File: src/rtl/relogio_controle.sv
// Time-keeping and set-mode controller for the digital clock.
// Runs h:m:s on the 1 Hz tick; RUN/SET_HOUR/SET_MIN editing with blink and timeout.
module relogio_controle #(
  parameter int HOURS_MAX   = 24,
  parameter int SET_TIMEOUT = 10
) (
  input  logic       controle_clock,
  input  logic       controle_reset,
  input  logic       controle_tick,
  input  logic       controle_btn_mode,
  input  logic       controle_btn_inc,
  output logic [4:0] controle_hours,
  output logic [5:0] controle_minutes,
  output logic [5:0] controle_seconds,
  output logic [1:0] controle_mode,
  output logic       controle_blink,
  output logic       controle_day_pulse
);

  typedef enum logic [1:0] {
    RUN      = 2'b00,
    SET_HOUR = 2'b01,
    SET_MIN  = 2'b10
  } mode_e;

  localparam logic [4:0] HOUR_LAST = 5'(HOURS_MAX - 1);
  localparam logic [5:0] TOUT      = 6'(SET_TIMEOUT);

  mode_e      mode_q, mode_d;
  logic [4:0] hours_q, hours_d;
  logic [5:0] min_q, min_d;
  logic [5:0] sec_q, sec_d;
  logic [5:0] tout_q, tout_d;
  logic       blink_q, blink_d;
  logic       day_q, day_d;
  logic       mode_hist_q;
  logic       inc_hist_q;
  logic       mode_p;
  logic       inc_p;

  // mode press masks a coincident inc press
  assign mode_p = controle_btn_mode & ~mode_hist_q;
  assign inc_p  = controle_btn_inc & ~inc_hist_q & ~mode_p;

  always_comb begin
    mode_d  = mode_q;
    hours_d = hours_q;
    min_d   = min_q;
    sec_d   = sec_q;
    tout_d  = tout_q;
    blink_d = blink_q;
    day_d   = 1'b0;
    unique case (mode_q)
      RUN: begin
        blink_d = 1'b1;
        if (controle_tick) begin
          if (sec_q == 6'd59) begin
            sec_d = '0;
            if (min_q == 6'd59) begin
              min_d = '0;
              if (hours_q == HOUR_LAST) begin
                hours_d = '0;
                day_d   = 1'b1;
              end else begin
                hours_d = hours_q + 5'd1;
              end
            end else begin
              min_d = min_q + 6'd1;
            end
          end else begin
            sec_d = sec_q + 6'd1;
          end
        end
        if (mode_p) begin
          mode_d = SET_HOUR;
          tout_d = '0;
        end
      end
      SET_HOUR, SET_MIN: begin
        if (mode_p || inc_p) begin
          tout_d  = '0;
          blink_d = 1'b1;
          if (mode_p) begin
            if (mode_q == SET_HOUR) begin
              mode_d = SET_MIN;
            end else begin
              mode_d = RUN;
              sec_d  = '0;
            end
          end else if (mode_q == SET_HOUR) begin
            hours_d = (hours_q == HOUR_LAST) ? '0 : hours_q + 5'd1;
          end else begin
            min_d = (min_q == 6'd59) ? '0 : min_q + 6'd1;
          end
        end else if (controle_tick) begin
          if (tout_q + 6'd1 == TOUT) begin
            mode_d  = RUN;
            tout_d  = '0;
            blink_d = 1'b1;
          end else begin
            tout_d  = tout_q + 6'd1;
            blink_d = ~blink_q;
          end
        end
      end
      default: mode_d = RUN;
    endcase
  end

  always_ff @(posedge controle_clock or posedge controle_reset) begin
    if (controle_reset) begin
      mode_q      <= RUN;
      hours_q     <= '0;
      min_q       <= '0;
      sec_q       <= '0;
      tout_q      <= '0;
      blink_q     <= 1'b1;
      day_q       <= 1'b0;
      mode_hist_q <= 1'b0;
      inc_hist_q  <= 1'b0;
    end else begin
      mode_q      <= mode_d;
      hours_q     <= hours_d;
      min_q       <= min_d;
      sec_q       <= sec_d;
      tout_q      <= tout_d;
      blink_q     <= blink_d;
      day_q       <= day_d;
      mode_hist_q <= controle_btn_mode;
      inc_hist_q  <= controle_btn_inc;
    end
  end

  assign controle_hours     = hours_q;
  assign controle_minutes   = min_q;
  assign controle_seconds   = sec_q;
  assign controle_mode      = mode_q;
  assign controle_blink     = blink_q;
  assign controle_day_pulse = day_q;

endmodule

File: config.mk
export PLATFORM = asap7
export DESIGN_NAME = relogio_controle
export DESIGN_NICKNAME = d
export VERILOG_FILES = /design/src/rtl/relogio_controle.sv
export SDC_FILE = /design/constraint.sdc
export NUM_CORES = 1
export LEC_CHECK = 0
export BUFFER_PORTS_ARGS = -buffer_cell BUFx4_ASAP7_75t_R
export CAP_MARGIN = 15
export CORE_MARGIN = 1.2
export CORE_UTILIZATION = 64
export CORNER = BC
export CTS_BUF_LIST = BUFx4_ASAP7_75t_R
export CTS_CLUSTER_DIAMETER = 20
export DETAILED_ROUTE_END_ITERATION = 8
export HOLD_SLACK_MARGIN = 15.0
export PLACE_DENSITY = 0.95
export RECOVER_POWER = 100
export SYNTH_ARGS = -nofsm -noshare
export SYNTH_HDL_FRONTEND = slang
export SYNTH_SLANG_ARGS = --single-unit
File: constraint.sdc
# times in ps, capacitances in fF
create_clock -name controle_clock -period 410 [get_ports controle_clock]
set_input_delay 82 -clock controle_clock [delete_from_list [all_inputs] [get_ports controle_clock]]
set_output_delay 82 -clock controle_clock [all_outputs]
set_load 0.5 [all_outputs]
# Word level (Yosys, flattened, before mapping)
# Cells that the tools add are included.
[classes]
add_sub_neg = 4
n_eq_ne = 18
n_mux = 42
bitwise = 7
reduce_logical = 10
[ops]
columns = ["cell", "n"]
rows = [
  ["$mux W6", 15],
  ["$pmux W6 S2", 3],
  ["$mux W5", 7],
  ["$add A6 B1 Y6 const B", 3],
  ["$ne A2 B2 Y1 const B", 9],
  ["$eq A6 B6 Y1 const B", 2],
  ["$mux W2", 6],
  ["$pmux W5 S2", 1],
  ["$ne A3 B3 Y1 const B", 3],
  ["$mux W1", 8],
  ["$reduce_and A7 Y1", 1],
  ["$eq A6 B4 Y1 const B", 1],
  ["$reduce_and A6 Y1", 1],
  ["$add A5 B1 Y5 const B", 1],
  ["$eq A5 B5 Y1 const B", 1],
  ["$reduce_and A5 Y1", 1],
  ["$not A1 Y1", 4],
  ["$pmux W2 S2", 1],
  ["$reduce_and A4 Y1", 1],
  ["$and A1 B1 Y1", 3],
  ["$reduce_and A3 Y1", 1],
  ["$eq A2 B1 Y1 const B", 1],
  ["$eq A2 B2 Y1 const B", 1],
  ["$logic_not A2 Y1", 1],
  ["5 further kinds", 5],
]
[word_totals]
regBits = 29
in_bits = 5
output_inout_bits = 21
wordCells = 90

# Longest topological paths before layout
# Gate-level depths: netlist of the first run.
[logic_depth]
word_depth = 7
ltp_mapped = 6
mapped_depth_nobuf = 5

# Worst setup path after synthesis of the first run
# Ideal clock, no wire load.
[synth_timing]
path_kind = "input-to-reg"
from = "input controle_tick"
to = "register min_q[2], in the netlist controle_minutes[2]"
setup_ps = 15.4
arrival_ps = 195.7
required_time_ps = 394.6
setup_slack_ps = 198.9
path_stages = 5
n_path_buf = 1
cell_sequence = "BUFx2 AND3x1 AOI21x1 OR5x1 OAI21x1"
[synth_via]
elab_chain_cells = 2
[synth_lines]
columns = ["element", "line", "source"]
rows = [
  ["start: declaration", "9", "input logic controle_tick,"],
  ["$ne A2 B2 Y1 (no line)", "-", ""],
  ["$reduce_and A6 Y1 (no line)", "-", ""],
  ["end signal: assignment", "124", "min_q <= min_d;"],
  ["end: declaration", "31", "logic [5:0] min_q, min_d;"],
]
# No other way between the ends.
# A chain may end at the register's enable or synchronous reset.

# Worst setup path after layout of the first run
[layout_timing]
from = "register mode_q[0], in the netlist controle_mode[0]"
to = "output controle_mode[0]"
[layout_rtl]
columns = ["element", "line", "source"]
rows = [
  ["start: declaration", "29", "mode_e mode_q, mode_d;"],
  ["start signal: assignment", "122", "mode_q <= mode_d;"],
  ["end: declaration", "15", "output logic [1:0] controle_mode,"],
]
# No word-level cell between the ends.

==> metrics.md, run 1 <==
| Metric | Value |
|---|---|
| Family of cells with the greatest summed delay on the critical path | buffers and inverters |
| Count of mapped cells out of synthesis | 180 |
| Core Rows | 22 |
| Die height | 8.637 um |
| Final hold vios | 0 |
| Ordered list of cells on the worst path | INVx1 > BUFx4 |
| Count of routing violations after the opening detailed-route iteration | 31 |
| Post-synthesis instance area | 24.90 um^2 |
| H-tree depth | 2 |
| Inst Count DP | 273 |
| Count of endpoints failing setup in the final report | 0 |
| Pin count of the biggest net entering global routing | 30 |
| Number of distinct library cells after synthesis | 35 |
| Clock slew seen by the registers of the worst setup and hold paths | 14 ps |
| DR vias | 1810 |
| Total power divided by cell area | 17860 nW/um^2 |
| Die width | 8.637 um |
| Final count of pins violating max slew | 0 |
| Setup repair after global routing missed its margin | false |
| Total Negative Setup Slacks | 0 ps |
| Type of origin of the critical path | flop |
| Critical setup path kind | flop to output port |
| Antenna fix cells | 0 |
| Reg2reg end | controle_hours[2]$_DFFE_PP0P_ |
| Type of the tightest min-delay check | flop to flop |
| IO Port Bufs | 25 |
| Total setup buffers inserted after CTS | 0 |
| CTS buffer count | 5 |
| Top-Level Pins | 26 |
| Leftover overflow at the end of global routing | 0 |
| R2r startpoint | controle_mode[0]$_DFFE_PP0P_ |
| Final net count | 241 |
| Post-route antenna net violation count | 0 |
| Most Used Layer, Global Route | M2 |
| Hold_sp | controle_hours[2]$_DFFE_PP0P_ |
| Crit path arrival time | 199 ps |
| Max-cap viol count | 0 |
| Setup slack on the worst flop-to-flop path | 177 ps |
| Vias in the first global route | 1601 |
| Critical path required time | 328 ps |
| Final Non-Filler Cells | 281 |
| Remaining DRCs | 0 |
| Wire length per cell after detailed routing | 1.484 um |
| Routability congestion estimate | 0.5055 |
| Max Clock Skew | 2.336 ps |
| Hold Path Stages | 1 |
| Synthesized flop and latch total | 29 |
| Static leakage power | 15.54 nW |
| Worst-case headroom to the max-slew limit | 44.88% |
| Initial core utilization | 68.10% |
| Per-cell via count in the routed design | 6.441 |
| Sink Count | 29 |
| VDD IR-drop max | 5.109 mV |
| First-pass GRT wire length | 705 um |
| Placeable Area | 36.57 um^2 |
| Critical path's slowest cell | DFFASRHQNx1_ASAP7_75t_R |
| FF-to-FF path depth | 5 |
| Critical path capture point type | output port |
| Number of optimization iterations in the first detailed-route pass | 2 |
| Maximum single-stage delay on the critical path | 75 ps |
| Number of buffers inserted by hold repair at cts | 0 |
| Crit path time final | 280.9 ps |
| Worst path bufs/invs | 2 |
| Clock latency at the later pin of the worst-skew pair | 40 ps |
| Warning count from the yosys run | 1 |
| Status | finished clean |
| Synthesis-to-finish area growth | 21.72% |
| Hpwl dp | 320.5 um |
| End point of the most critical hold path | controle_hours[2]$_DFFE_PP0P_ |
| Clock root buffer | BUFx4_ASAP7_75t_R |
| TritonCTS clock tree | done |
| Area enclosed by the die boundary | 74.60 um^2 |
| Routed Wire Length | 417 um |
| Overall track demand over capacity in global routing | 7.234% |
| Slew of the pin with the lowest slew margin | 176.4 ps |
| Peak Freq | 3.560 GHz |
| Maximum fanout count along the critical path | 12 |
| Post-CTS Resized | 0 |
| Worst hold-check slack | 39.57 ps |
| Share of the yosys chip area belonging to registers | 44.15% |
| Global routing usage on M2 | 16.26% |
| Per-instance average area after synthesis | 0.1384 um^2 |
| CTS Buffer Depth | 2 |
| M3 Usage GRT | 13.63% |
| Final clock period utilization by the worst path | 68.51% |
| Global routing M4 resource utilization | 2.378% |
| Layout cell share with drive strength beyond 1 | 26.58% |
## registers in the layout, indices dropped and copies added (netlist names), 2 cells and up
name / flops
controle_seconds: 6
tout_q: 6
controle_hours: 5
controle_mode: 2
controle_minutes: 6
## kinds of logic (layout without fill, tap and decap cells)
kind of cell             count (synthesis)  after routing  share of synthesized area (%)
AND/OR/NAND/NOR                         71             71                          27.93
other                                    1             29                         0.1756
AO/OA/AOI/OAI                           39             39                          16.69
adder cells (fa/ha/maj)                  1              1                         0.5269
buffers and inverters                   33             62                          6.616
XOR/XNOR                                 6              6                          3.923
flip-flops                              29             29                          44.15
## how the worst max path moves through the flow
stage                                            start                               to  cells past startpoint
after detailed placement  controle_mode[0]$_DFFE_PP0P_                 controle_mode[0]                      2
final                     controle_mode[0]$_DFFE_PP0P_                 controle_mode[0]                      2
after floorplan                          controle_tick  controle_minutes[2]$_DFFE_PP0P_                      5
after global placement    controle_mode[0]$_DFFE_PP0P_                 controle_mode[0]                      2
after global routing      controle_mode[0]$_DFFE_PP0P_                 controle_mode[0]                      2
after CTS                 controle_mode[0]$_DFFE_PP0P_                 controle_mode[0]                      2
## synth_stat cells
cell type                count  area (um^2)
DFFASRHQNx1_ASAP7_75t_R     29        10.99
INVx1_ASAP7_75t_R           24        1.050
AO21x1_ASAP7_75t_R          17        1.487
NAND2x1_ASAP7_75t_R         13        1.137
AND3x1_ASAP7_75t_R          12        1.050
AND2x2_ASAP7_75t_R           9       0.7873
NOR2x1_ASAP7_75t_R           8       0.6998
OAI21x1_ASAP7_75t_R          8       0.9331
AND4x1_ASAP7_75t_R           7       0.7144
OA21x2_ASAP7_75t_R           7       0.7144
INVx2_ASAP7_75t_R            5       0.2916
OR4x1_ASAP7_75t_R            5       0.5103
OR3x1_ASAP7_75t_R            4       0.3499
BUFx2_ASAP7_75t_R            3       0.2187
OR2x2_ASAP7_75t_R            3       0.2624
OR5x1_ASAP7_75t_R            3       0.3499
XNOR2x2_ASAP7_75t_R          3       0.4811
AOI21x1_ASAP7_75t_R          2       0.2333
XOR2x2_ASAP7_75t_R           2       0.3208
AND4x2_ASAP7_75t_R           1       0.1166
AND5x1_ASAP7_75t_R           1       0.1166
AO221x1_ASAP7_75t_R          1       0.1458
AO31x2_ASAP7_75t_R           1       0.2333
AO32x1_ASAP7_75t_R           1       0.1166
AOI22x1_ASAP7_75t_R          1       0.1458
BUFx3_ASAP7_75t_R            1      0.08748
MAJx2_ASAP7_75t_R            1       0.1312
NAND3x1_ASAP7_75t_R          1       0.1604
NOR3x1_ASAP7_75t_R           1       0.1604
NOR3x2_ASAP7_75t_R           1       0.2916
OAI22x1_ASAP7_75t_R          1       0.1458
OR3x4_ASAP7_75t_R            1       0.1312
OR4x2_ASAP7_75t_R            1       0.1166
TIEHIx1_ASAP7_75t_R          1      0.04374
XNOR2x1_ASAP7_75t_R          1       0.1750
## stage by stage
stage | total power, mW | util [%] | cell area (um^2) | worst slack [ps]
finish | 0.5412 | 82.89 | 30.31 | 129.1
global route | 0.5620 | 82.89 | 30.31 | 124.4
CTS | 0.5451 | 83.09 | 30.38 | 131.3
detailed placement | 0.4734 | 81.10 | 29.66 | 174.4
global placement | 0.4694 | 81.10 | 29.66 | 176.6
floorplan | 0.3974 | - | 26.13 | 198.9
## report_power, final
group / total (mW) / internal, mW / switching (mW)
sequential: 0.202 / 0.148 / 0.0541
combinational: 0.266 / 0.150 / 0.116
clock: 0.0731 / 0.0363 / 0.0368
## per-layer routing
layer | up-vias | wire [um] | share of wire [%]
M7 | - | 0 | 0
M4 | 17 | 45 | 11
M2 | 982 | 161 | 39
M5 | 0 | 16 | 3.8
M1 | 694 | - | -
M3 | 117 | 194 | 47
M6 | 0 | 0 | 0
## worst reg2reg max path: stages (launching register included)
cell	delay (ps)
DFFASRHQNx1_ASAP7_75t_R	76
INVx1_ASAP7_75t_R	48
NAND2x1_ASAP7_75t_R	24
AND3x1_ASAP7_75t_R	27
AND4x2_ASAP7_75t_R	29
XNOR2x1_ASAP7_75t_R	16
## cell usage in the layout (no fill, tap or decap), types with 2 or more instances in the layout
master / synthesis / layout
XOR2x2_ASAP7_75t_R: 2 / 2
AND2x2_ASAP7_75t_R: 9 / 9
AO21x1_ASAP7_75t_R: 17 / 17
BUFx4_ASAP7_75t_R: 0 / 31
AOI21x1_ASAP7_75t_R: 2 / 2
INVx1_ASAP7_75t_R: 24 / 29
AND4x1_ASAP7_75t_R: 7 / 7
OR4x1_ASAP7_75t_R: 5 / 5
NAND2x1_ASAP7_75t_R: 13 / 13
XNOR2x2_ASAP7_75t_R: 3 / 3
NOR2x1_ASAP7_75t_R: 8 / 8
TIEHIx1_ASAP7_75t_R: 1 / 29
INVx2_ASAP7_75t_R: 5 / 2
OA21x2_ASAP7_75t_R: 7 / 7
OR5x1_ASAP7_75t_R: 3 / 3
DFFASRHQNx1_ASAP7_75t_R: 29 / 29
OAI21x1_ASAP7_75t_R: 8 / 8
AND3x1_ASAP7_75t_R: 12 / 12
OR3x1_ASAP7_75t_R: 4 / 4
OR2x2_ASAP7_75t_R: 3 / 3
## layout make-up
type	instances	area, um^2
multi-input cells	117	12.22
inverters	29	1.268
clock buffers	6	0.6124
well taps	44	1.283
flip-flops and latches	29	10.99
tie cells	29	1.268
clock inverters	2	0.1166
fillers	175	6.255
repair buffers	25	2.552
No activity file was read; power rests on OpenSTA's default activity.
==> inputs of run 2 (changes only) <==
--- a/config.mk
+++ b/config.mk
@@ -8,13 +8,13 @@
 export BUFFER_PORTS_ARGS = -buffer_cell BUFx4_ASAP7_75t_R
 export CAP_MARGIN = 15
 export CORE_MARGIN = 1.2
-export CORE_UTILIZATION = 64
+export CORE_UTILIZATION = 54
 export CORNER = BC
 export CTS_BUF_LIST = BUFx4_ASAP7_75t_R
 export CTS_CLUSTER_DIAMETER = 20
 export DETAILED_ROUTE_END_ITERATION = 8
 export HOLD_SLACK_MARGIN = 15.0
-export PLACE_DENSITY = 0.95
+export PLACE_DENSITY = 0.86
 export RECOVER_POWER = 100
 export SYNTH_ARGS = -nofsm -noshare
 export SYNTH_HDL_FRONTEND = slang
==> constraint.sdc (replaced) <==
# times in ps, capacitances in fF
create_clock -name controle_clock -period 252 [get_ports controle_clock]
set_input_delay 50.4 -clock controle_clock [delete_from_list [all_inputs] [get_ports controle_clock]]
set_output_delay 50.4 -clock controle_clock [all_outputs]
set_load 0.5 [all_outputs]
==> metrics.md, run 2 (synthesis gave the netlist of run 1 again) <==
| Metric | Value |
|---|---|
| Status | finished clean |
| Clock root buffer | BUFx4_ASAP7_75t_R |
| Static leakage power | 15.68 nW |
| Synthesis-to-finish area growth | 23.42% |
| CTS Buffer Depth | 2 |
| Reg2reg end | controle_minutes[2]$_DFFE_PP0P_ |
| Die height | 9.190 um |
| Routed Wire Length | 412 um |
| Post-route antenna net violation count | 0 |
| Inst Count DP | 280 |
| Placeable Area | 43.39 um^2 |
| Overall track demand over capacity in global routing | 6.418% |
| Post-route total power | 0.8774 mW |
| H-tree depth | 2 |
| Setup slack on the worst flop-to-flop path | 37 ps |
| Critical setup path kind | flop to output port |
| Clock slew seen by the registers of the worst setup and hold paths | 15 ps |
| Register area | 10.99 um^2 |
| Hold_sp | controle_btn_mode |
| Clock latency at the later pin of the worst-skew pair | 41 ps |
| Leading cell type in the layout, fill and taps excluded | BUFx4_ASAP7_75t_R |
| Final count of pins violating max slew | 0 |
| First-pass GRT wire length | 717 um |
| Total setup buffers inserted after CTS | 0 |
| VDD IR-drop max | 4.472 mV |
| Slew of the pin with the lowest slew margin | 73.88 ps |
| Final clock period utilization by the worst path | 86.26% |
| Post-detailed-placement cell area | 30.03 um^2 |
| Type of origin of the critical path | flop |
| IO Port Bufs | 25 |
| Max Clock Skew | 2.820 ps |
| Count of endpoints failing setup in the final report | 0 |
| Final cell utilization of the core | 70.83% |
| Hpwl dp | 320.3 um |
| Type of the tightest min-delay check | input port to flop |
| Final hold vios | 0 |
| Remaining DRCs | 0 |
| Total Negative Setup Slacks | 0 ps |
| Crit path arrival time | 167 ps |
| DR vias | 1799 |
| Maximum fanout count along the critical path | 12 |
| Area taken by multi-input logic gates | 12.20 um^2 |
| Die width | 9.190 um |
| Layout cell share with drive strength beyond 1 | 27.69% |
| Final net count | 246 |
| Number of fill cells | 248 |
| Top-Level Pins | 26 |
| Core Rows | 24 |
| Final Non-Filler Cells | 290 |
| Critical path required time | 202 ps |
| Worst-case setup slack after placement | 50.23 ps |
| Peak Freq | 4.601 GHz |
| Slack of the critical path | 34.64 ps |
| Leftover overflow at the end of global routing | 0 |
| CTS buffer count | 5 |
| Sink Count | 29 |
| Pin count of the biggest net entering global routing | 19 |
| Crit path time final | 217.4 ps |
| Antenna fix cells | 0 |
| Final Cell Area | 30.73 um^2 |
| Critical path capture point type | output port |
| Per-cell via count in the routed design | 6.203 |
| FF-to-FF path depth | 5 |
| End point of the most critical hold path | mode_hist_q$_DFF_PP0_ |
| TritonCTS clock tree | done |
| Hold Path Stages | 2 |
| Number of optimization iterations in the first detailed-route pass | 2 |
| Wire length per cell after detailed routing | 1.421 um |
| Setup repair after global routing missed its margin | false |
| Worst hold-check slack | 27.46 ps |
| R2r startpoint | controle_mode[1]$_DFFE_PP0P_ |
| Worst-case headroom to the max-slew limit | 76.91% |
| Commonest non-fill, non-tap cells in the layout | BUFx4_ASAP7_75t_R (30), INVx1_ASAP7_75t_R (29), DFFASRHQNx1_ASAP7_75t_R (29), TIEHIx1_ASAP7_75t_R (29), AO21x1_ASAP7_75t_R (17) |
| Area enclosed by the die boundary | 84.46 um^2 |
| Initial core utilization | 57.39% |
| Total power divided by cell area | 28550 nW/um^2 |
| Count of routing violations after the opening detailed-route iteration | 16 |
| Post-CTS Resized | 0 |
| Vias in the first global route | 1631 |
| Max-cap viol count | 0 |
| Routability congestion estimate | 0.5114 |
[run 2: worst max path at each step]
| stage | from | endpoint | slack [ps] | cells after the start |
|---|---|---|---|---|
| 3_3_place_gp | controle_mode[1]$_DFFE_PP0P_ | controle_minutes[2]$_DFFE_PP0P_ | 53 | 5 |
| 3_5_place_dp | controle_mode[1]$_DFFE_PP0P_ | controle_minutes[2]$_DFFE_PP0P_ | 50 | 5 |
| 4_1_cts | controle_mode[0]$_DFFE_PP0P_ | controle_mode[0] | 40 | 3 |
| 6_report | controle_mode[1]$_DFFE_PP0P_ | controle_mode[1] | 35 | 2 |
| 2_1_floorplan | controle_minutes[0]$_DFFE_PP0P_ | controle_hours[2]$_DFFE_PP0P_ | 62 | 5 |
| 5_1_grt | controle_mode[1]$_DFFE_PP0P_ | controle_mode[1] | 29 | 2 |
[run 2: power by group]
group,leakage (nW),total (mW),internal (mW),switching [mW]
Sequential,3.30,0.320,0.241,0.0788
Combinational,11.9,0.444,0.247,0.196
Clock,0.478,0.114,0.0511,0.0626
[run 2: layout make-up]
type,count,area share (%)
tie cells,29,4.127
inverters,29,4.127
flip-flops and latches,29,35.77
clock buffers,5,1.660
multi-input cells,117,39.71
clock inverters,3,0.5693
well taps,48,4.554
repair buffers,30,9.488
[run 2: worst max-delay path: stages, from the launching register on]
cell                     delay (ps)
DFFASRHQNx1_ASAP7_75t_R          69
INVx1_ASAP7_75t_R                31
BUFx4_ASAP7_75t_R                26
[run 2: per-layer routing]
layer / vias up / wire (um) / global-route usage (%)
M7: - / 0 / 0
M6: 0 / 0 / 0
M5: 0 / 14 / 2.423
M4: 16 / 33 / 2.712
M3: 91 / 192 / 11.34
M2: 989 / 172 / 15.06
M1: 703 / - / -
[run 2: repair_timing]
item / 4_1_cts / 5_1_grt
hold buffers: 0 / 2
endpoints found under the setup margin: 0 / 0
endpoints found under the hold margin: 0 / 2
==> inputs of run 3 (changes only) <==
--- a/config.mk
+++ b/config.mk
@@ -8,14 +8,13 @@
 export BUFFER_PORTS_ARGS = -buffer_cell BUFx4_ASAP7_75t_R
 export CAP_MARGIN = 15
 export CORE_MARGIN = 1.2
-export CORE_UTILIZATION = 54
+export CORE_UTILIZATION = 40
 export CORNER = BC
 export CTS_BUF_LIST = BUFx4_ASAP7_75t_R
 export CTS_CLUSTER_DIAMETER = 20
 export DETAILED_ROUTE_END_ITERATION = 8
 export HOLD_SLACK_MARGIN = 15.0
-export PLACE_DENSITY = 0.86
-export RECOVER_POWER = 100
+export PLACE_DENSITY = 0.69
 export SYNTH_ARGS = -nofsm -noshare
 export SYNTH_HDL_FRONTEND = slang
 export SYNTH_SLANG_ARGS = --single-unit
==> metrics.md, run 3 (synthesis gave the netlist of run 1 again) <==
| Metric | Value |
|---|---|
| Status | finished clean |
| TritonCTS clock tree | done |
| CTS buffer count | 5 |
| Core Rows | 28 |
| Die height | 10.29 um |
| Commonest non-fill, non-tap cells in the layout | BUFx4_ASAP7_75t_R (30), DFFASRHQNx1_ASAP7_75t_R (29), TIEHIx1_ASAP7_75t_R (29) |
| Final hold vios | 0 |
| Top-Level Pins | 26 |
| Count of endpoints failing setup in the final report | 0 |
| Setup slack on the worst flop-to-flop path | 45 ps |
| Slew of the pin with the lowest slew margin | 76.34 ps |
| Initial core utilization | 42.07% |
| Antenna fix cells | 0 |
| IO Port Bufs | 25 |
| Max Clock Skew | 2.458 ps |
| Sink Count | 29 |
| Count of routing violations after the opening detailed-route iteration | 49 |
| Leading cell type in the layout, fill and taps excluded | BUFx4_ASAP7_75t_R |
| Layout cell share with drive strength beyond 1 | 29.88% |
| Clock latency at the later pin of the worst-skew pair | 40 ps |
| Number of optimization iterations in the first detailed-route pass | 2 |
| Routed Wire Length | 444 um |
| CTS Buffer Depth | 2 |
| Worst hold-check slack | 16.73 ps |
| Final cell utilization of the core | 52.41% |
| Worst path bufs/invs | 2 |
| Total Negative Setup Slacks | 0 ps |
| Static leakage power | 15.85 nW |
| Critical path capture point type | output port |
| Routability congestion estimate | 0.5467 |
| First-pass GRT wire length | 744 um |
| Final count of pins violating max slew | 0 |
| Clock slew seen by the registers of the worst setup and hold paths | 15 ps |
| Critical path origin | controle_mode[0]$_DFFE_PP0P_ |
| Critical path required time | 202 ps |
| Clock root buffer | BUFx4_ASAP7_75t_R |
| Worst path depth | 2 |
| Vias in the first global route | 1605 |
| Leftover overflow at the end of global routing | 0 |
| Crit path arrival time | 167 ps |
| Synthesis-to-finish area growth | 24.59% |
| R2r startpoint | controle_mode[1]$_DFFE_PP0P_ |
| Ordered list of cells on the worst path | INVx1 > BUFx4 |
| Worst-case headroom to the max-slew limit | 76.14% |
| Per-cell via count in the routed design | 6.138 |
| Area enclosed by the die boundary | 105.9 um^2 |
| Pin count of the biggest net entering global routing | 19 |
| Critical setup path kind | flop to output port |
| Final net count | 245 |
| Peak Freq | 4.597 GHz |
| Overall track demand over capacity in global routing | 5.322% |
| Post-route antenna net violation count | 0 |
| Maximum single-stage delay on the critical path | 67 ps |
| Total power divided by cell area | 28510 nW/um^2 |
| Reg2reg end | controle_minutes[2]$_DFFE_PP0P_ |
| Type of origin of the critical path | flop |
| Crit path time final | 217.5 ps |
| Family of cells with the greatest summed delay on the critical path | flip-flops |
| Final clock period utilization by the worst path | 86.32% |
| Maximum fanout count along the critical path | 9 |
| Wire length per cell after detailed routing | 1.495 um |
| Setup repair after global routing missed its margin | false |
| Placeable Area | 59.19 um^2 |
| Total setup buffers inserted after CTS | 0 |
| Hpwl dp | 344.2 um |
| Max-cap viol count | 0 |
| FF-to-FF path depth | 5 |
| DR vias | 1823 |
| VDD IR-drop max | 5.632 mV |
| Critical path's slowest cell | DFFASRHQNx1_ASAP7_75t_R |
| Destination of the critical timing path | controle_mode[0] |
| H-tree depth | 2 |
| Remaining DRCs | 0 |
| Type of the tightest min-delay check | input port to flop |
| Die width | 10.29 um |
[run 3: metal layers]
metal	GRT usage, %	vias up	wire, um
M2	12.45	1020	191
M4	2.009	21	29
M6	0	0	0
M5	1.928	0	17
M3	9.700	82	206
M7	0	-	0
M1	-	700	-
[run 3: area by class of cell]
class                      count  area, um^2
fill                         339       28.17
tie                           29       1.268
tap                           56       1.633
clock inverter                 3      0.1750
multi-input combinational    117       12.22
sequential                    29       10.99
inverter                      29       1.341
clock buffer                   5      0.5103
timing repair buffer          29       2.887
[run 3: worst register-to-register path: cells and delay by family, from the launching register on]
| kind | cells | stage delay (ps) |
|---|---|---|
| buffers and inverters | 1 | 24 |
| AO/OA/AOI/OAI | 2 | 31 |
| flip-flops | 1 | 71 |
| AND/OR/NAND/NOR | 2 | 70 |
[run 3: metrics by stage]
step | cell area [um^2] | power (mW) | std cells | worst slack [ps]
3_3_place_gp | 30.27 | 0.7750 | 288 | 50.51
5_1_grt | 31.03 | 0.9226 | 297 | 27.05
4_1_cts | 30.95 | 0.8907 | 296 | 33.44
3_5_place_dp | 30.27 | 0.7781 | 288 | 47.65
6_report | 31.03 | 0.8844 | 297 | 34.48
2_1_floorplan | 26.13 | 0.6465 | 208 | 61.52
[run 3: timing repair]
action / in CTS / in global routing
gates resized for setup: 0 / 0
endpoints found under the hold margin: 0 / 1
hold buffers: 0 / 1
[run 3: power breakdown]
part / internal, mW / total [mW] / switching (mW)
clock network: 0.0511 / 0.113 / 0.0614
registers: 0.241 / 0.328 / 0.0868
logic: 0.251 / 0.444 / 0.193
total: 0.543 / 0.884 / 0.341
[run 3: worst min path at each step]
| stage | from | end | slack, ps | depth (start not counted) |
|---|---|---|---|---|
| floorplan | controle_blink$_DFFE_PP1P_ | controle_blink$_DFFE_PP1P_ | 38 | 1 |
| global placement | controle_blink$_DFFE_PP1P_ | controle_blink$_DFFE_PP1P_ | 40 | 1 |
| detailed placement | controle_blink$_DFFE_PP1P_ | controle_blink$_DFFE_PP1P_ | 39 | 1 |
| CTS | controle_btn_inc | inc_hist_q$_DFF_PP0_ | 15 | 1 |
| global route | controle_btn_mode | mode_hist_q$_DFF_PP0_ | 16 | 1 |
| finish | controle_btn_mode | mode_hist_q$_DFF_PP0_ | 17 | 1 |
